## config.mk

```make
export PLATFORM = ihp-sg13g2
export DESIGN_NAME = xor_arbiter
export DESIGN_NICKNAME = d
export VERILOG_FILES = /design/src/rtl/xor_arbiter.sv
export SDC_FILE = /design/constraint.sdc
export NUM_CORES = 1
export LEC_CHECK = 0
export BUFFER_PORTS_ARGS = -buffer_cell sg13g2_buf_4
export CAP_MARGIN = 20
export CORE_UTILIZATION = 47
export DETAILED_ROUTE_END_ITERATION = 12
export PLACE_DENSITY = 0.89
export SYNTH_ARGS = -nofsm -noshare
export SYNTH_HDL_FRONTEND = slang
export SYNTH_SLANG_ARGS = --single-unit
```

## constraint.sdc

```tcl
create_clock -name clk -period 1.5 [get_ports clk]
set_clock_uncertainty 0.1 [all_clocks]
set_input_delay 0.225 -clock clk [delete_from_list [all_inputs] [get_ports clk]]
set_output_delay 0.225 -clock clk [all_outputs]
set_load 0.01 [all_outputs]
```

## src/rtl/xor_arbiter.sv

```systemverilog
// xor_arbiter: four requesters share one N-bit XOR datapath under
// round-robin arbitration. The result and the winner's tag are registered
// behind a valid/ready output port.
module xor_arbiter #(
   parameter int N = 16
) (
   input  logic           clk,
   input  logic           rst,
   input  logic [3:0]     req,
   input  logic [4*N-1:0] a_in,
   input  logic [4*N-1:0] b_in,
   output logic [3:0]     ack,
   output logic [N-1:0]   f_out,
   output logic [1:0]     f_tag,
   output logic           f_valid,
   input  logic           f_ready
);

   logic [1:0]   ptr_q,     ptr_d;
   logic [N-1:0] f_out_q,   f_out_d;
   logic [1:0]   f_tag_q,   f_tag_d;
   logic         f_valid_q, f_valid_d;

   logic [N-1:0] a_arr [4];
   logic [N-1:0] b_arr [4];
   logic [7:0]   req_dbl;
   logic [3:0]   req_rot;
   logic [1:0]   grant_off;
   logic [1:0]   grant_idx;
   logic         out_free;
   logic         grant_valid;
   logic [N-1:0] xor_res;

   // Unpack the per-requester operand slices.
   generate
      for (genvar gi = 0; gi < 4; gi++) begin : g_unpack
         assign a_arr[gi] = a_in[gi*N +: N];
         assign b_arr[gi] = b_in[gi*N +: N];
      end
   endgenerate

   // Rotate the request vector so that bit 0 is the requester at ptr.
   assign req_dbl = {req, req};
   assign req_rot = req_dbl[ptr_q +: 4];

   // Priority-encode the rotated requests; the lowest offset from ptr wins.
   always_comb begin
      grant_off = 2'd0;
      casez (req_rot)
         4'b???1: grant_off = 2'd0;
         4'b??10: grant_off = 2'd1;
         4'b?100: grant_off = 2'd2;
         4'b1000: grant_off = 2'd3;
         default: grant_off = 2'd0;
      endcase
   end

   // The output register may take a new result when it is empty or being drained.
   assign out_free    = !f_valid_q || f_ready;
   assign grant_valid = !rst && out_free && (req != 4'b0000);
   // Two-bit addition wraps 3 back to 0.
   assign grant_idx   = ptr_q + grant_off;

   // The single shared XOR, fed from the granted requester's operands.
   assign xor_res = a_arr[grant_idx] ^ b_arr[grant_idx];

   // One-hot acknowledge for the winner; depends only on control inputs.
   always_comb begin
      ack = 4'b0000;
      if (grant_valid) begin
         ack = 4'b0001 << grant_idx;
      end
   end

   // Next-state: load on grant, drop valid on a drain with no grant, else hold.
   always_comb begin
      ptr_d     = ptr_q;
      f_out_d   = f_out_q;
      f_tag_d   = f_tag_q;
      f_valid_d = f_valid_q;
      if (grant_valid) begin
         f_out_d   = xor_res;
         f_tag_d   = grant_idx;
         f_valid_d = 1'b1;
         ptr_d     = grant_idx + 2'd1;
      end else if (f_valid_q && f_ready) begin
         f_valid_d = 1'b0;
      end
   end

   // State registers with synchronous reset.
   always_ff @(posedge clk) begin
      if (rst) begin
         ptr_q     <= 2'd0;
         f_out_q   <= '0;
         f_tag_q   <= 2'd0;
         f_valid_q <= 1'b0;
      end else begin
         ptr_q     <= ptr_d;
         f_out_q   <= f_out_d;
         f_tag_q   <= f_tag_d;
         f_valid_q <= f_valid_d;
      end
   end

   assign f_out   = f_out_q;
   assign f_tag   = f_tag_q;
   assign f_valid = f_valid_q;

endmodule

```

## ihp-sg13g2_excerpts/config.mk

```make
# From ihp-sg13g2/config.mk (excerpt)
# The design's config.mk overrides what is set with ?=.
export DONT_USE_CELLS += \
sg13g2_lgcp_1 \
sg13g2_sighold \
sg13g2_slgcp_1 \
sg13g2_dfrbp_2
export IO_PLACER_V ?= Metal2
export IO_PLACER_H ?= Metal3
export CORE_MARGIN ?= 17.5
export PLACE_DENSITY ?= 0.65
export MIN_ROUTING_LAYER    ?= Metal2
export MAX_ROUTING_LAYER    ?= Metal5
```

## ihp-sg13g2_excerpts/tech.lef

```lef
# From ihp-sg13g2/lef/sg13g2_tech.lef (excerpt)
LAYER Metal1
  TYPE ROUTING ;
  DIRECTION HORIZONTAL ;
  PITCH 0.42 ;
  WIDTH 0.16 ;
END Metal1
LAYER Metal2
  TYPE ROUTING ;
  DIRECTION VERTICAL ;
  PITCH 0.48 ;
  WIDTH 0.20 ;
END Metal2
LAYER Metal3
  TYPE ROUTING ;
  DIRECTION HORIZONTAL ;
  PITCH 0.42 ;
  WIDTH 0.20 ;
END Metal3
LAYER Metal4
  TYPE ROUTING ;
  DIRECTION VERTICAL ;
  PITCH 0.48 ;
  WIDTH 0.20 ;
END Metal4
LAYER Metal5
  TYPE ROUTING ;
  DIRECTION HORIZONTAL ;
  PITCH 0.42 ;
  WIDTH 0.20 ;
END Metal5
# From ihp-sg13g2/lef/sg13g2_stdcell.lef (excerpt)
SITE CoreSite
  CLASS CORE ;
  SIZE 0.48 BY 3.78 ;
END CoreSite
```

## ihp-sg13g2_excerpts/setRC.tcl

```tcl
# From ihp-sg13g2/setRC.tcl (excerpt)
# kohm/um and pF/um, for estimates until the routed wires are extracted.
set_layer_rc -layer Metal2 -resistance 2.53519E-03 -capacitance 1.69121E-04
set_layer_rc -layer Metal3 -resistance 1.54329E-03 -capacitance 1.82832E-04
set_layer_rc -layer Metal4 -resistance 6.31424E-04 -capacitance 1.66454E-04
set_layer_rc -layer Metal5 -resistance 6.84051E-04 -capacitance 8.57431E-05
set_wire_rc -signal -resistance 2.07259E-03 -capacitance 1.73072E-04
set_wire_rc -clock -resistance 2.48603E-03 -capacitance 1.44812E-04
```

## ihp-sg13g2_excerpts/cells.lib

```liberty
/* Excerpt of the cell library that the flow read, with its values unchanged. It holds, for a
   selection of cell families, the type with the most total area after synthesis of the first run.
   Some cells of the worst setup path after layout of the first run are included. Delay tables are
   given for some arcs of that path, cut to the rows and columns near its slews and loads. Where
   several tables fit an arc's edges, the slowest sets its delay; tables that set no delay on this
   path are left out. The other tables are samples, cut to their first index points. Other cells,
   attributes and tables are omitted. */
/* ihp-sg13g2/lib/sg13g2_stdcell_typ_1p20V_25C.lib */
library (sg13g2_stdcell_typ_1p20V_25C) {
  delay_model : table_lookup;
  capacitive_load_unit (1,pf);
  leakage_power_unit : "1pW";
  time_unit : "1ns";
  voltage_unit : "1V";
  nom_temperature : 25;
  nom_voltage : 1.2;
  operating_conditions (sg13g2_stdcell_typ_1p20V_25C) {
    process : 1;
    temperature : 25;
    voltage : 1.2;
  }
  power_lut_template (POWER_7x7ds1) {
    variable_1 : input_transition_time;
    variable_2 : total_output_net_capacitance;
  }
  lu_table_template (TIMING_DELAY_7x7ds1) {
    variable_1 : input_net_transition;
    variable_2 : total_output_net_capacitance;
  }
  power_lut_template (passive_POWER_7x1ds1) {
    variable_1 : input_transition_time;
  }
  cell (sg13g2_a22oi_1) {
    area : 10.8486;
    cell_leakage_power : 138.865;
    pin (Y) {
      direction : "output";
      function : "!((A1*A2)+(B1*B2))";
      timing () {
        related_pin : "B2";
        timing_sense : negative_unate;
        timing_type : combinational;
        when : "(A1 * !A2)";
        cell_rise (TIMING_DELAY_7x7ds1) {
          index_1 ("0.0186, 0.0966, 0.174");
          index_2 ("0.001, 0.0234, 0.039");
          values ( \
            "0.0488768, 0.181292, 0.271338", \
            "0.0767183, 0.216653, 0.307048", \
            "0.0944001, 0.250369, 0.341671" \
          );
        }
      }
      internal_power () {
        related_pin : "B2";
        rise_power (POWER_7x7ds1) {
          index_1 ("0.0186, 0.0966, 0.174");
          index_2 ("0.001, 0.0234, 0.039");
          values ( \
            "0.00281697, 0.00308297, 0.00307013", \
            "0.0025287, 0.00283682, 0.00290259", \
            "0.00258575, 0.00281569, 0.0028064" \
          );
        }
      }
    }
    pin (A1) {
      direction : "input";
      capacitance : 0.00310361;
    }
    pin (A2) {
      direction : "input";
      capacitance : 0.00309569;
    }
    pin (B1) {
      direction : "input";
      capacitance : 0.00303787;
    }
    pin (B2) {
      direction : "input";
      capacitance : 0.00301539;
    }
  }
  cell (sg13g2_buf_2) {
    area : 9.072;
    pin (X) {
      direction : "output";
      function : "A";
      timing () {
        related_pin : "A";
        timing_sense : positive_unate;
        timing_type : combinational;
        cell_rise (TIMING_DELAY_7x7ds1) {
          index_1 ("0.0966, 0.174");
          index_2 ("0.001, 0.0468, 0.078");
          values ( \
            "0.0935084, 0.164723, 0.20844", \
            "0.117733, 0.190429, 0.234213" \
          );
        }
      }
    }
    pin (A) {
      direction : "input";
      capacitance : 0.00261926;
    }
  }
  cell (sg13g2_dfrbpq_1) {
    area : 48.9888;
    cell_leakage_power : 510.516;
    pin (Q) {
      direction : "output";
      function : "IQ";
    }
    pin (CLK) {
      direction : "input";
      capacitance : 0.00276968;
      internal_power () {
        rise_power (passive_POWER_7x1ds1) {
          index_1 ("0.0186, 0.0966, 0.174");
          values ( \
            "0.0110468, 0.0106605, 0.0106869" \
          );
        }
      }
    }
    pin (D) {
      direction : "input";
      capacitance : 0.00141962;
    }
    pin (RESET_B) {
      direction : "input";
      capacitance : 0.00508666;
    }
    ff (IQ,IQN) {
      clear : "RESET_B'";
      clocked_on : "CLK";
      next_state : "D";
    }
  }
  cell (sg13g2_dfrbpq_2) {
    area : 50.8032;
    pin (Q) {
      direction : "output";
      function : "IQ";
      timing () {
        related_pin : "CLK";
        timing_sense : non_unate;
        timing_type : rising_edge;
        cell_fall (TIMING_DELAY_7x7ds1) {
          index_1 ("0.0186, 0.0966, 0.174");
          index_2 ("0.001, 0.0468");
          values ( \
            "0.166796, 0.229169", \
            "0.204373, 0.266674", \
            "0.229688, 0.291984" \
          );
        }
      }
    }
    pin (CLK) {
      direction : "input";
      capacitance : 0.00277906;
    }
    pin (D) {
      direction : "input";
      capacitance : 0.00142328;
    }
    pin (RESET_B) {
      direction : "input";
      capacitance : 0.00513072;
    }
    ff (IQ,IQN) {
      clear : "RESET_B'";
      clocked_on : "CLK";
      next_state : "D";
    }
  }
  cell (sg13g2_inv_2) {
    area : 7.2576;
    pin (Y) {
      direction : "output";
      function : "!(A)";
      timing () {
        related_pin : "A";
        timing_sense : negative_unate;
        timing_type : combinational;
        cell_rise (TIMING_DELAY_7x7ds1) {
          index_1 ("0.0186, 0.0966");
          index_2 ("0.001, 0.0468");
          values ( \
            "0.0178818, 0.0843021", \
            "0.0336635, 0.126716" \
          );
        }
      }
    }
    pin (A) {
      direction : "input";
      capacitance : 0.00567488;
    }
  }
  cell (sg13g2_o21ai_1) {
    area : 9.072;
    cell_leakage_power : 126.64;
    pin (Y) {
      direction : "output";
      function : "!((A1+A2)*B1)";
      timing () {
        related_pin : "A1";
        timing_sense : negative_unate;
        timing_type : combinational;
        cell_fall (TIMING_DELAY_7x7ds1) {
          index_1 ("0.0186, 0.0966");
          index_2 ("0.001, 0.0234");
          values ( \
            "0.0463427, 0.141384", \
            "0.0732122, 0.176555" \
          );
        }
      }
    }
    pin (A1) {
      direction : "input";
      capacitance : 0.00337155;
    }
    pin (A2) {
      direction : "input";
      capacitance : 0.0033406;
    }
    pin (B1) {
      direction : "input";
      capacitance : 0.00320963;
    }
  }
  cell (sg13g2_xnor2_1) {
    area : 14.5152;
    pin (Y) {
      direction : "output";
      function : "!(A^B)";
      timing () {
        related_pin : "B";
        timing_sense : positive_unate;
        timing_type : combinational;
        when : "A";
        cell_fall (TIMING_DELAY_7x7ds1) {
          index_1 ("0.174, 0.3294, 0.6408");
          index_2 ("0.001, 0.0234, 0.039");
          values ( \
            "0.124748, 0.219568, 0.283388", \
            "0.154555, 0.252014, 0.315671", \
            "0.19492, 0.296388, 0.360298" \
          );
        }
      }
    }
    pin (A) {
      direction : "input";
      capacitance : 0.00562179;
    }
    pin (B) {
      direction : "input";
      capacitance : 0.00508831;
    }
  }
}
```

Yosys cells after proc, flatten, opt, wreduce, memory -nomap -nowiden. Index checks and enable logic that the tools add are counted.

Bitwise gates (word level): 2. $add $sub $neg: 2. Equal/unequal tests: 3. Muxes and demuxes: 10. Reduce and logical (&&, ||, !) cells: 8. Shifts and indexed selects: 2. Magnitude comparators: 1.

Operators by type and width (number): 16-bit binary-select mux with 2-bit select (2); 16-bit 2-to-1 mux (4); 16-bit bitwise XOR (1); 8-bit by 3-bit indexed part select with 4-bit output (1); 2-bit one-hot mux with 3 select lines (1); 4-bit equality test (second input constant) (1); 4-bit 2-to-1 mux (1); 4-bit nonzero test (1); 1-bit by 2-bit << shifter with 4-bit output (first input constant) (1); 3-bit equality test (second input constant) (1); 3-bit greater-or-equal comparator (second input constant) (1); 1-bit logical AND (3); 2-bit inverter with 3-bit output (1); 2-bit by 1-bit adder with 2-bit output (second input constant) (1); 2-bit adder (1); 2-bit equality test (second input constant) (1); 1-bit logical NOT (2); 1-bit 2-to-1 mux (2); 2-bit nonzero test (1); 1-bit logical OR (1).

Logic and storage cells: 32. Flip-flop bits (word level): 21. Output and inout port bits: 23.

Longest topological paths before layout. Gate-level depths: netlist of the first run.

Depth after elaboration: 9. Depth in mapped cells: 10.

Worst setup path after synthesis of the first run. OpenSTA, ideal clock, no wires.

Kind: input -> output. From: input req[2]. To: output ack[0]. Path buffers: 3. Setup slack: 0.117 ns. Stages: 8. Data arrival time: 1.058 ns. Path through: buf_2 or2_1 nor2_1 nor2_1 buf_2 nand2_2 buf_4 nor3_1.

Cells in the longest elaborated chain, start to end: 6. Elaborated cells on any way between the ends: 10. Those cells by class: add/sub: 1; eq/ne: 3; shift: 2; mux: 2; reduce/logical: 2.

RTL lines: from (decl) (RTL line 9) `input logic [3:0] req,`; 8-bit by 3-bit indexed part select with 4-bit output (RTL line 44) `assign req_rot = req_dbl[ptr_q +: 4];`; 4-bit equality test, or another cell as far along (RTL line 49) `casez (req_rot)`; 2-bit one-hot mux with 3 select lines (RTL line 49); 2-bit adder (RTL line 62) `assign grant_idx = ptr_q + grant_off;`; 1-bit by 2-bit << shifter with 4-bit output (RTL line 71) `ack = 4'b0001 << grant_idx;`; 4-bit 2-to-1 mux (*) (RTL line 70) `if (grant_valid) begin`; to (decl) (RTL line 12) `output logic [3:0] ack,`.

Mark *: on every way between the ends. The rest lies on a longest branch, timed or not.

Final worst setup path of the first run.
From: register ptr_q[1]. To: register f_out_q[10], in the netlist f_out[10].

Cells in the longest elaborated chain, start to end: 9. Elaborated cells on any way between the ends: 14. Those cells by class: add/sub: 1; eq/ne: 3; shift: 1; mux: 7; bitwise: 2.

RTL lines: from (decl) (RTL line 19) `logic [1:0] ptr_q, ptr_d;`; from (signal assigned) (RTL line 99) `ptr_q <= ptr_d;`; 8-bit by 3-bit indexed part select with 4-bit output (RTL line 44); 4-bit equality test, or another cell as far along (RTL line 49); 2-bit one-hot mux with 3 select lines (RTL line 49); 2-bit adder (*) (RTL line 62); 2-bit inverter with 3-bit output (implied by the code) (*) (RTL line 65) `assign xor_res = a_arr[grant_idx] ^ b_arr[grant_idx];`; 16-bit binary-select mux with 2-bit select (RTL line 65); 16-bit 2-to-1 mux (implied by the code) (2 in a row) (RTL line 65); 16-bit bitwise XOR (*) (RTL line 65); to (signal assigned) (RTL line 100) `f_out_q <= f_out_d;`; to (decl) (RTL line 20) `logic [N-1:0] f_out_q, f_out_d;`.

Mark *: on every way between the ends. The rest lies on a longest branch, timed or not. The select of a mux whose other input is x is not followed. A chain may end at the register's enable or synchronous reset.

Use of the excerpt's cells after synthesis of the first run.
Instances and area: dfrbpq_1 (number 21, area of all instances 1028.8 sq um); a22oi_1 (number 50, area of all instances 542.4 sq um); o21ai_1 (number 44, area of all instances 399.2 sq um); xnor2_1 (number 16, area of all instances 232.2 sq um); buf_2 (number 11, area of all instances 99.8 sq um); other types (27) (number 211, area of all instances 2037.6 sq um); total (number 353, area of all instances 4340.0 sq um).

Cell delays on the worst setup path of the routed design of the first run. Loads are pin plus wire capacitance. Wire resistance can move a delay away from a plain table lookup.

Kind: register -> register. Clock arrival at the launching flip-flop: 0.1931 ns.

Arc by arc: dfrbpq_2 (timing arc CLK -> Q, edges rise -> fall, wire delay to the input 0.0000 ns, slew at the input 0.0454 ns, fanout 4, load capacitance 0.0322 pF, arc delay 0.2217 ns, arrival at the output 0.4148 ns); buf_8 (timing arc A -> X, edges fall -> fall, wire delay to the input 0.0008 ns, slew at the input 0.0619 ns, fanout 4, load capacitance 0.0299 pF, arc delay 0.0939 ns, arrival at the output 0.5094 ns); buf_8 (timing arc A -> X, edges fall -> fall, wire delay to the input 0.0001 ns, slew at the input 0.0274 ns, fanout 2, load capacitance 0.0122 pF, arc delay 0.0712 ns, arrival at the output 0.5807 ns); inv_2 (timing arc A -> Y, edges fall -> rise, wire delay to the input 0.0002 ns, slew at the input 0.0204 ns, fanout 2, load capacitance 0.0106 pF, arc delay 0.0323 ns, arrival at the output 0.6132 ns); o21ai_1 (timing arc A1 -> Y, edges rise -> fall, wire delay to the input 0.0002 ns, slew at the input 0.0282 ns, fanout 1, load capacitance 0.0070 pF, arc delay 0.0756 ns, arrival at the output 0.6890 ns); a22oi_1 (timing arc B2 -> Y, edges fall -> rise, wire delay to the input 0.0001 ns, slew at the input 0.0593 ns, fanout 2, load capacitance 0.0121 pF, arc delay 0.1310 ns, arrival at the output 0.8200 ns); buf_2 (timing arc A -> X, edges rise -> rise, wire delay to the input 0.0002 ns, slew at the input 0.1377 ns, fanout 7, load capacitance 0.0324 pF, arc delay 0.1554 ns, arrival at the output 0.9757 ns); buf_1 (timing arc A -> X, edges rise -> rise, wire delay to the input 0.0005 ns, slew at the input 0.0774 ns, fanout 2, load capacitance 0.0092 pF, arc delay 0.0990 ns, arrival at the output 1.0752 ns); nand2b_1 (timing arc A_N -> Y, edges rise -> rise, wire delay to the input 0.0001 ns, slew at the input 0.0476 ns, fanout 1, load capacitance 0.0065 pF, arc delay 0.0807 ns, arrival at the output 1.1561 ns); nand4_1 (timing arc C -> Y, edges rise -> fall, wire delay to the input 0.0001 ns, slew at the input 0.0399 ns, fanout 1, load capacitance 0.0134 pF, arc delay 0.1849 ns, arrival at the output 1.3410 ns); xnor2_1 (timing arc B -> Y, edges fall -> fall, wire delay to the input 0.0003 ns, slew at the input 0.1834 ns, fanout 1, load capacitance 0.0037 pF, arc delay 0.1382 ns, arrival at the output 1.4794 ns); o21ai_1 (timing arc A2 -> Y, edges fall -> rise, wire delay to the input 0.0000 ns, slew at the input 0.0505 ns, fanout 1, load capacitance 0.0038 pF, arc delay 0.0902 ns, arrival at the output 1.5697 ns).

Data arrival time: 1.5697 ns. Required time: 1.4616 ns. Setup slack: -0.1082 ns.

==> results.txt, run 1 <==
The flow ran to the end, but the final reports show violations. The checks that failed: setup timing. The floorplan step defined a die boundary enclosing 0.0172 mm^2.

Worst path required time: 1.46 ns. Routed length per instance: 28.1 um. The final critical delay including setup and external delays was 1.61 ns; the number of buffers added by the clock tree synthesis step was 5. The share of total power consumed by net switching came out at 29.6%. STA classifies the critical path startpoint as a register. By count the netlist is led by sg13g2_a22oi_1, sg13g2_nand2_1, sg13g2_o21ai_1, sg13g2_dfrbpq_1, sg13g2_inv_1. The vias per cell came out at 6.25. The distinct cell type count after synthesis is 32. The number of hold violations in the final report is 0. The clock-pin transition on the worst setup and hold timing paths is 0.05 ns.

The number of antenna violations at the first check in global routing is 0. STA classifies the critical path endpoint as a register. The routed design has 17,100 um of wire. The first global-routing pass estimated 24,900 um of wire. The floorplan has 25 rows. Summing every instance area after synthesis gives 0.00434 mm^2. Gate count of the mapped netlist: 353.

The path with the worst hold slack has its endpoint at f_valid$_SDFFE_PP0P_. By instance count, the leading cell after synthesis is sg13g2_a22oi_1. In this run the power density over the cells is 310 mW/mm^2.

For this block, the initial DRC count from the detailed router was 438. For the least setup slack across all paths after layout, the log shows -0.108 ns. Yosys attributes the largest share of cell area to sg13g2_dfrbpq_1, sg13g2_a22oi_1, sg13g2_o21ai_1. Summed over all layers, the global routing overflow is 0. The floorplan step set the die width to 131 um. The post-synthesis sequential area ratio is 23.7%, and the actual slew at the worst max-slew pin is 0.291 ns. Counting instances, the worst hold path has a depth of 2.

The logs give 343 for the number of filler instances in the final layout and 0.701 mW for the switching power of the nets. The endpoint of the lowest-slack register-to-register path is f_out[10]$_SDFFE_PP0P_. The count of nets left with antenna violations once routing finished came out at 0. The max-fanout violation count was 0; the post-route DRC violation count was 0.

Entering global routing, the biggest net connects 9 pins. The clock insertion delay at the later pin of the skew report is 0.19 ns. The run gives 1 as the count of synthesis-stage warnings from yosys. The tools report the number of search-and-repair iterations in the first detailed-routing pass as 5. For the via count of the first global-routing pass, the log shows 3,509. The die is 131 um tall. In this run, the clock network consumes 11.4% of the power.

Post-synthesis to final-layout area growth: 76.0%. The worst-case IR drop observed on VDD is 0.00431 V. The logs give 39.3% for the sequential fraction of design power and 16 for the setup violation total in the final timing report. The cell taking the most area after synthesis was sg13g2_dfrbpq_1. OpenSTA, run right after detailed placement, puts the worst setup slack at -0.126 ns.

Counting flops and latches in the post-synthesis netlist gives 21. The fmax is 0.622 GHz. Weighted congestion reported at the end of routability-driven placement: 0.612.

Data arrives at the worst endpoint at 1.57 ns. A synthesized cell averages 12.3 um^2. The tools report the number of max-slew violations in the final report as 0.

Share of power burned in combinational logic: 49.3%. The run gives 2 as the deepest level of the CTS H-tree. Hold timing on the final database bottoms out at a slack of 0.0812 ns. Cell internal power dissipation: 1.67 mW. The final standard cell utilization of the core came out at 84.7%.

The worst path uses 107% of the clock period. During placement, the flow inserted port buffers numbering 157. TritonCTS built the clock tree.

In the final layout, the share of cells above drive strength 1 is 37.4%. The largest driver fanout on the critical path was 7. For this configuration, the core starts out at a cell density of 48.1%. Summed over all cells, the static leakage comes to 172 nW. The critical path in this run is classified as register to register.

In the synthesized netlist the dominant register cell turns out to be sg13g2_dfrbpq_1. The count of hold buffers inserted by post-cts repair is 0. The startpoint identified for the worst register-to-register timing path is ptr_q[1]$_SDFFE_PP0P_. Setup repair after global routing could not meet its margin everywhere. In this run the clock root is driven by a sg13g2_buf_4. Counting along the longest clock path gives a buffer depth of 2. Number of nets in the layout: 741. Detailed placement ended at an HPWL of 14,100 um. For the number of primary I/O pins, the log shows 158.

The post-layout instance count excluding filler cells came out at 607. The number of maximum-capacitance violations is 0, and the total placed cells including tap cells is 570. The total design power was 2.37 mW; the slack of the worst reg-to-reg path was -0.11 ns.

In this run the tightest slew margin relative to its limit is 88.4%. In this run the most critical hold path is launched from rst. For this block, the via count after detailed routing is 3,791. Worst hold path class: input port to register. The worst register-to-register path has a depth of 11. The design received a total of 0 well taps at floorplan.

After floorplanning, the core was sized to cover 0.00903 mm^2. In this run the biggest area consumer among cell types represents 23.7% of the synthesized area. Clock tree synthesis found a total of 21 sinks. 0 antenna diodes ended up in the layout.

Global routing consumed, over all layers together, 12.9% of the routing resources.
==> sequential cells by signal, summed over array words and instances (netlist names) <==
register	flops
f_tag	2
ptr_q	2
f_valid	1
f_out	16
==> what timing repair did <==
action / CTS / global route
pin swaps: 18 / 36
endpoints found under the hold margin: 0 / 0
resized for setup: 18 / 27
setup buffers: 15 / 14
cloned: 0 / 0
endpoints found under the setup margin: 20 / 21
==> cell usage in the layout, fill, tap and decap left out, types with 13 or more instances in the layout <==
cell type	count
sg13g2_buf_4	168
sg13g2_buf_1	54
sg13g2_a22oi_1	50
sg13g2_nand2_1	45
sg13g2_o21ai_1	44
sg13g2_tiehi	21
sg13g2_inv_1	20
sg13g2_buf_8	20
sg13g2_dfrbpq_1	19
sg13g2_nand3_1	17
sg13g2_buf_2	17
sg13g2_a221oi_1	16
sg13g2_xnor2_1	16
sg13g2_nand2b_1	15
sg13g2_nor2b_1	14
sg13g2_nor2_1	13
==> metrics by stage <==
step	area (um^2)	TNS, ns
final	7640	-0.860
after global routing	7640	-2.34
after CTS	7380	-0.149
after detailed placement	7070	-1.21
after global placement	7070	-0.164
after floorplan	4490	0
==> power groups by stage <==
stage          Clock (mW)  Sequential (mW)  Combinational, mW
5_1_grt             0.295            0.939               1.24
6_report            0.271            0.931               1.17
3_5_place_dp            0            0.938               1.02
2_1_floorplan           0            0.939              0.498
3_3_place_gp            0            0.933              0.978
4_1_cts             0.275            0.930               1.07
==> cell families (layout without fill, tap and decap cells) <==
family | after synthesis | count (layout) | synth area share, %
AOI/OAI and AO/OA | 127 | 127 | 30.9
buffers and inverters | 48 | 282 | 12.4
DFF | 21 | 21 | 23.7
other | 1 | 21 | 0.167
xor gates and xnor gates | 16 | 16 | 5.35
and+or+nand+nor | 140 | 140 | 27.5
==> worst max path at each step <==
stage                     slack [ns]                      to  cells past startpoint                  start
after global placement         -0.06  f_out[13]$_SDFFE_PP0P_                     10                 req[2]
after detailed placement       -0.13  f_out[13]$_SDFFE_PP0P_                     10                 req[2]
final                          -0.11  f_out[10]$_SDFFE_PP0P_                     11  ptr_q[1]$_SDFFE_PP0P_
after floorplan                 0.12                  ack[0]                      8                 req[2]
after CTS                      -0.04                  ack[3]                      7  ptr_q[0]$_SDFFE_PP0P_
after global routing           -0.18   f_tag[1]$_SDFFE_PP0P_                     15  ptr_q[1]$_SDFFE_PP0P_
==> routing by layer <==
metal   part of all wire [%]  GRT usage [%]  wire length (um)
Metal5                0.0059              0                 1
Metal4                    11          0.331              1910
Metal3                    39           17.5              6630
Metal2                    50           36.5              8530
==> critical path: stages, from the launching register on <==
cell and delay (ns):
sg13g2_dfrbpq_2 0.22, sg13g2_buf_8 0.09, sg13g2_buf_8 0.07, sg13g2_inv_2 0.03
sg13g2_o21ai_1 0.08, sg13g2_a22oi_1 0.13, sg13g2_buf_2 0.16, sg13g2_buf_1 0.10
sg13g2_nand2b_1 0.08, sg13g2_nand4_1 0.18, sg13g2_xnor2_1 0.14, sg13g2_o21ai_1 0.09
==> cell type report <==
cell class,instances,area (um^2),area share [%]
tie,21,152,1.99
timing repair buffer,255,3430,44.9
multi-input combinational,283,2820,36.9
sequential,21,1030,13.5
clock inverter,3,16.3,0.214
clock buffer,5,72.6,0.950
inverter,19,118,1.54
No activity file was read; power rests on OpenSTA's default activity.
==> run 2: changes to the inputs <==
- GPL_TIMING_DRIVEN: default -> 1
- PLACE_DENSITY: 0.89 -> default
- PLACE_DENSITY_LB_ADDON: default -> 0.15
==> results.txt, run 2 (same netlist as run 1, synthesis figures left out) <==
For the number of filler instances in the final layout, the log shows 344. The proportion of power drawn by the clock network was 11.9%; the number of placement rows was 25. Routability-driven placement finished with a final weighted congestion of 0.569. The tools report the number of buffers added by the clock tree synthesis step as 5. By instance count, the cell type seen most on the critical path is sg13g2_buf_8. TritonCTS built the clock tree.

The number of buffers on the longest clock path is 2. The checks that failed: setup timing. Number of search-and-repair iterations in the first detailed-routing pass: 4. The die is 131 um tall. The worst hold margin came out at 0.0735 ns.

Setup violation total in the final timing report: 9. The number of nets in the layout was 742; the clock insertion delay at the later pin of the skew report was 0.19 ns. The tools report the number of hold violations in the final report as 0. On the critical path, the stage with the largest delay is an instance of sg13g2_nand4_1.

The routed length per instance was 27.5 um. Die boundary width: 131 um. The peak ir drop on the vdd network was 0.00353 V; the least setup slack across all paths after layout was -0.0792 ns. The share of the clock period used by the worst path after layout came out at 105%.

The share of total power consumed by net switching works out to 29.3%. STA classifies the critical path startpoint as a register. Derived from the worst setup path, the maximum achievable clock frequency is 0.633 GHz. The detailed placer's ending HPWL is 13,400 um. The internal power of the cells totals 1.66 mW.

The number of antenna violations at the first check in global routing is 0, and the count of hold buffers inserted by post-cts repair is 0. Headroom to the max-slew limit came out at 90.6%. Detailed routing inserted a total of 3,759 vias.

The total power divided by cell area works out to 307 mW/mm^2. The largest driver fanout on the critical path came out at 6. For this design the total switching power over the nets is 0.687 mW.

For the sum of routed wire length over all layers, the log shows 16,700 um. The endpoint arrival time on the critical path is 1.54 ns. For the total design power, the log shows 2.35 mW. Summed over all cells, the static leakage comes to 171 nW. The actual slew at the worst max-slew pin is 0.236 ns, and the via count of the first global-routing pass is 3,466. Traced cell by cell, the critical path runs through buf_1 -> a21o_1 -> a21oi_2 -> buf_8 -> buf_8 -> a221oi_1 -> nand4_1 -> xnor2_1 -> o21ai_1. The flip-flop count of the largest register after layout came out at 16.

The tools report the worst path required time as 1.46 ns. The area of the core region was 0.00903 mm^2. The leading cell type in the layout, fill and taps excluded is sg13g2_buf_4. Port buffering added 157 buffers. For this configuration, the core starts out at a cell density of 48.1%. The logs give -0.373 ns for the accumulated negative setup slack and 84.7% for the final standard cell utilization of the core.

The delay of the slowest cell on the worst path was 0.25 ns. Clock tree synthesis found a total of 21 sinks. In this run, the number of DRC markers left after iteration 0 of detailed routing was 441. In the final layout, the share of cells above drive strength 1 is 37.8%.

The share of total power dissipated in combinational logic is 48.7%. After detailed routing, the number of remaining DRC violations is 0. The run gives 0 as the number of well taps. Max-cap violations in this run came to 0.

The clock tree synthesis step divided the H-tree into 2 levels. The number of max-slew violations in the final report was 0. Setup repair after global routing could not meet its margin everywhere.

The die area came out at 0.0172 mm^2. The tools report the largest net degree at the start of global routing as 9. The total routing usage reported by global routing is 12.4%. The max-fanout violation count is 0. Pin placement for this block handled 158 I/O pins.

The type of the worst setup path was register to register. The first-pass GRT wire length is 24,000 um. The logs give 0 for the number of routed nets with antenna violations and 39.5% for the sequential fraction of design power. The tightest min-delay check is of the input port to register type. For this run the aggregate overflow at the end of global routing stands at 0. Kind of end point of the critical path: a register. The run finished, with violations left.

The final critical delay including setup and external delays is 1.58 ns. In the layout the commonest cells are sg13g2_buf_4, sg13g2_a22oi_1, sg13g2_buf_1, sg13g2_nand2_1, sg13g2_o21ai_1. The post-synthesis to final-layout area growth is 76.2%, and the vias per cell is 6.18. After clock tree synthesis, the clock-pin slew on the worst setup and hold paths is 0.05 ns.

The cell at the root of the clock tree is sg13g2_buf_4. The number of antenna diodes in the final layout is 0.
run 2: changes by cell type in the layout (fill, tap and decap cells not counted):
cell / before / now
sg13g2_buf_2: 17 / 19
sg13g2_buf_1: 54 / 50
sg13g2_nor2b_2: 3 / 2
sg13g2_nand2_1: 45 / 47
sg13g2_nand2_2: 4 / 2
sg13g2_nor2_1: 13 / 12
sg13g2_buf_8: 20 / 18
sg13g2_nor2b_1: 14 / 15
sg13g2_buf_4: 168 / 173
sg13g2_nor2_2: 4 / 5
run 2: path summary, 6_finish.rpt:
kind	from	cells after the start	slack, ns	end
setup / recovery	ptr_q[0]$_SDFFE_PP0P_	9	-0.08	f_out[10]$_SDFFE_PP0P_
hold / removal	rst	2	0.07	f_valid$_SDFFE_PP0P_
setup reg to reg	ptr_q[0]$_SDFFE_PP0P_	9	-0.08	f_out[10]$_SDFFE_PP0P_
hold reg to reg	f_out[13]$_SDFFE_PP0P_	2	0.19	f_out[13]$_SDFFE_PP0P_
run 2: power groups by stage:
stage / combinational (mW) / sequential [mW] / clock (mW)
final: 1.14 / 0.927 / 0.279
after global routing: 1.22 / 0.935 / 0.313
after CTS: 1.02 / 0.928 / 0.287
after detailed placement: 1.00 / 0.936 / 0
after global placement: 0.977 / 0.930 / 0
after floorplan: 0.498 / 0.939 / 0
run 2: final cells by class:
type / instances / area (um^2) / area share, %
clock buffer: 5 / 72.6 / 0.949
clock inverter: 3 / 16.3 / 0.213
inverter: 19 / 118 / 1.54
multi-input combinational: 283 / 2810 / 36.8
sequential: 21 / 1030 / 13.5
tie: 21 / 152 / 1.99
timing repair buffer: 256 / 3440 / 45.0
run 2: timing repair:
item	in CTS	in global routing
endpoints found under the setup margin	15	20
setup buffers	12	25
endpoints found under the hold margin	0	0
resized for setup	9	35
pin swaps	11	50
run 2: metal layers:
layer / share of wire, % / wire length (um) / track usage, % / vias up
Metal1: - / - / - / 1782
Metal2: 51 / 8530 / 33.7 / 1669
Metal3: 38 / 6380 / 16.9 / 301
Metal4: 11 / 1770 / 1.49 / 7
Metal5: 0.18 / 30 / 0 / -
run 2: through the flow:
step	cell area (um^2)	worst slack, ns	instances
after floorplan	4490	0.117	373
after global placement	7040	-0.0414	567
after detailed placement	7040	-0.0961	567
after CTS	7240	-0.00810	585
after global routing	7650	-0.152	608
final	7650	-0.0792	608
run 2: critical path: cells and delay by family, from the launching register on:
| kind | cells | cell delay, ns |
|---|---|---|
| AOI/OAI and AO/OA | 4 | 0.47 |
| buffers and inverters | 3 | 0.26 |
| and+or+nand+nor | 1 | 0.25 |
| DFF | 1 | 0.22 |
| xor gates and xnor gates | 1 | 0.15 |
==> run 3: changes to the inputs <==
- CELL_PAD_IN_SITES_DETAIL_PLACEMENT: default -> 0
- CELL_PAD_IN_SITES_GLOBAL_PLACEMENT: default -> 2
- CORE_UTILIZATION: 47 -> 25
- SLEW_MARGIN: default -> 10
==> results.txt, run 3 (same netlist as run 1, synthesis figures left out) <==
The leading cell type in the layout, fill and taps excluded was sg13g2_buf_4. In the routed design, unresolved DRC markers number 0. The vias per cell is 5.48, and the length of routed wiring on Metal2 is 8200 um.

Routing layer with the top usage in global route: Metal2. After routing the design area is 0.00769 mm^2. The critical path contains buffers and inverters numbering 4 combined. Measured against its own limit, the worst slew margin works out to 88.6%.

The count of nets left with antenna violations once routing finished came out at 0. The die boundary width is 167 um. The leakage dissipation is 632 nW. The signal on the critical path passes through buf_1 -> nand3b_1 -> and3_1 -> o21ai_1 -> buf_8 -> buf_16 -> nor2b_2 -> buf_8.

The longest clock path from root to sink contains 2 buffers. The endpoint of the lowest-slack register-to-register path is f_out[5]$_SDFFE_PP0P_. Once placement completed, the tool counted placed cells totaling 581. Across all register-to-register paths, the minimum setup slack is -0.04 ns. Share of post-route cells with drive strength above 1: 38.2%. The tools report the worst path required time as 1.17 ns. The number of search-and-repair iterations in the first detailed-routing pass was 4; the initial core utilization was 25.7%. In the final design database the tool counted 744 nets. The area of the core region was 0.0169 mm^2; the routed length per instance was 26.7 um.

STA classifies the critical path endpoint as an output port. The via count of the first global-routing pass is 3,629, and the area occupied by multi-input gates is 0.00282 mm^2. The sum of routed wire length over all layers is 16,300 um, and the actual slew at the worst max-slew pin is 0.287 ns. The min-delay analysis places its worst path in the category input port to register. The flow inserted 0 tap cells.

Of all nets on the critical path, the largest fanout is 8. The flow ran to the end, but the final reports show violations. The critical path is of the register to output port type.

The run gives 5 as the number of buffers added by the clock tree synthesis step. Entering global routing, the biggest net connects 9 pins. The worst-case IR drop observed on VDD is 0.00645 V. STA classifies the critical path startpoint as a register. The register with the most flip-flops in the layout has 16 of them. The run gives 3,344 as the number of vias after detailed routing. The worst path needs 1.58 ns of the cycle, external delays included.

For this design, the CTS-stage hold fixing added 0 buffers. Summed over all nets, wire length on Metal3 after detailed routing comes to 7700 um. The max-fanout violation count is 0.

The tools report the endpoint arrival time on the critical path as 1.25 ns. Leaving out fill and tap cells, the most frequent cells in the layout are sg13g2_buf_4, sg13g2_a22oi_1, sg13g2_buf_1, sg13g2_o21ai_1, sg13g2_nand2_1. In this run the most critical hold path is launched from rst.

The top cell family by delay on the critical path is buffers and inverters. The delay of the slowest cell on the worst path is 0.23 ns. The first global-routing pass estimated 24,900 um of wire. 0 antenna diodes ended up in the layout. In this run the power density over the cells is 304 mW/mm^2.

Prior to clock tree synthesis, the placed netlist has a worst setup slack of -0.151 ns. The tool flagged a number of max-cap violations equal to 0. The number of antenna violations at the first check in global routing was 0; the global-route Metal3 utilization was 13.4%.

Critical path's slowest cell: sg13g2_dfrbpq_2. TritonCTS built the clock tree. After legalization and detailed placement, the total HPWL measured 14,300 um. The fmax was 0.633 GHz.

From synthesis to final layout, the design area changed by 77.1%. Violation count after the first detailed-route iteration: 165. After floorplanning, the core was divided into 34 placement rows. Summing all placed instances gives a cell area of 0.00727 mm^2. The total congestion overflow was 0.

The completed layout was analyzed and its total power is 2.33 mW. In this run the tool buffered the top-level ports with 157 buffer cells. In this run the critical register-to-register path is launched from ptr_q[0]$_SDFFE_PP0P_. The tools report the Metal2 track demand over resource in global routing as 19.1%. Routability-driven placement finished with a final weighted congestion of 0.576.

The die area is 0.0278 mm^2. The filler cells instantiated in the layout total 1,092. The cell at the root of the clock tree was sg13g2_buf_4.

The final standard cell utilization of the core was 45.5%. The CTS sink count is 21. The least setup slack across all paths after layout is -0.0791 ns. The H-tree generated during clock tree synthesis spans 2 levels. The final reports fail on setup timing. 158 I/O pins were placed. The setup violation total in the final timing report came out at 11.

The number of max-slew violations in the final report came out at 0. The hold-critical path depth was 2. The number of cell instances on the worst register-to-register path is 9. For this run, global-route usage on Metal4 was measured as 0%. The number of hold violations in the final report came out at 0. The total routing usage reported by global routing is 7.96%, and the post-layout instance count excluding filler cells is 610.

The amount of wire on Metal4 after detailed routing came out at 405 um. Cell with the most instances on the worst path: sg13g2_buf_8. The die is 167 um tall. The share of the clock period used by the worst path after layout is 105%, and the area used by sequential logic in the layout is 0.00103 mm^2. The hold-critical path endpoint is f_valid$_SDFFE_PP0P_. The clock-pin transition on the worst setup and hold timing paths came out at 0.05 ns. Setup repair after global routing could not meet its margin everywhere. Clock insertion delay at the later pin of the skew report: 0.19 ns.
## run 3: worst max path at each step
stage / startpoint / endpoint / slack [ns] / cells past startpoint
CTS: ptr_q[0]$_SDFFE_PP0P_ / ack[3] / -0.06 / 8
global placement: req[0] / f_out[10]$_SDFFE_PP0P_ / -0.12 / 11
floorplan: req[2] / ack[0] / 0.12 / 8
detailed placement: req[0] / f_out[1]$_SDFFE_PP0P_ / -0.15 / 11
global route: ptr_q[0]$_SDFFE_PP0P_ / f_out[14]$_SDFFE_PP0P_ / -0.18 / 8
finish: ptr_q[0]$_SDFFE_PP0P_ / ack[3] / -0.08 / 8
## run 3: metrics by stage
stage | hold slack (ns) | setup TNS, ns
floorplan | 0.178 | 0
global route | 0.0576 | -2.96
CTS | 0.0690 | -0.704
global placement | 0.175 | -1.19
detailed placement | 0.180 | -1.62
finish | 0.0763 | -0.331
## run 3: timing repair
action | 4_1_cts | 5_1_grt
setup buffers | 15 | 10
pin swaps | 11 | 38
setup endpoints to repair | 20 | 20
gates resized for setup | 16 | 19
## run 3: area by class of cell
cell class / instances / area share, %
timing repair buffer: 258 / 45.2
multi-input combinational: 283 / 36.7
sequential: 21 / 13.4
tie: 21 / 1.98
inverter: 19 / 1.53
clock buffer: 5 / 0.944
clock inverter: 3 / 0.212
## run 3: layer usage
metal | vias up | share of wire, %
Metal2 | 1512 | 50
Metal3 | 45 | 47
Metal1 | 1787 | -
Metal4 | 0 | 2.5
Metal5 | - | 0
## run 3: where the power goes
group,switching (mW),internal (mW)
Combinational,0.484,0.657
Clock,0.139,0.129
Sequential,0.0391,0.886
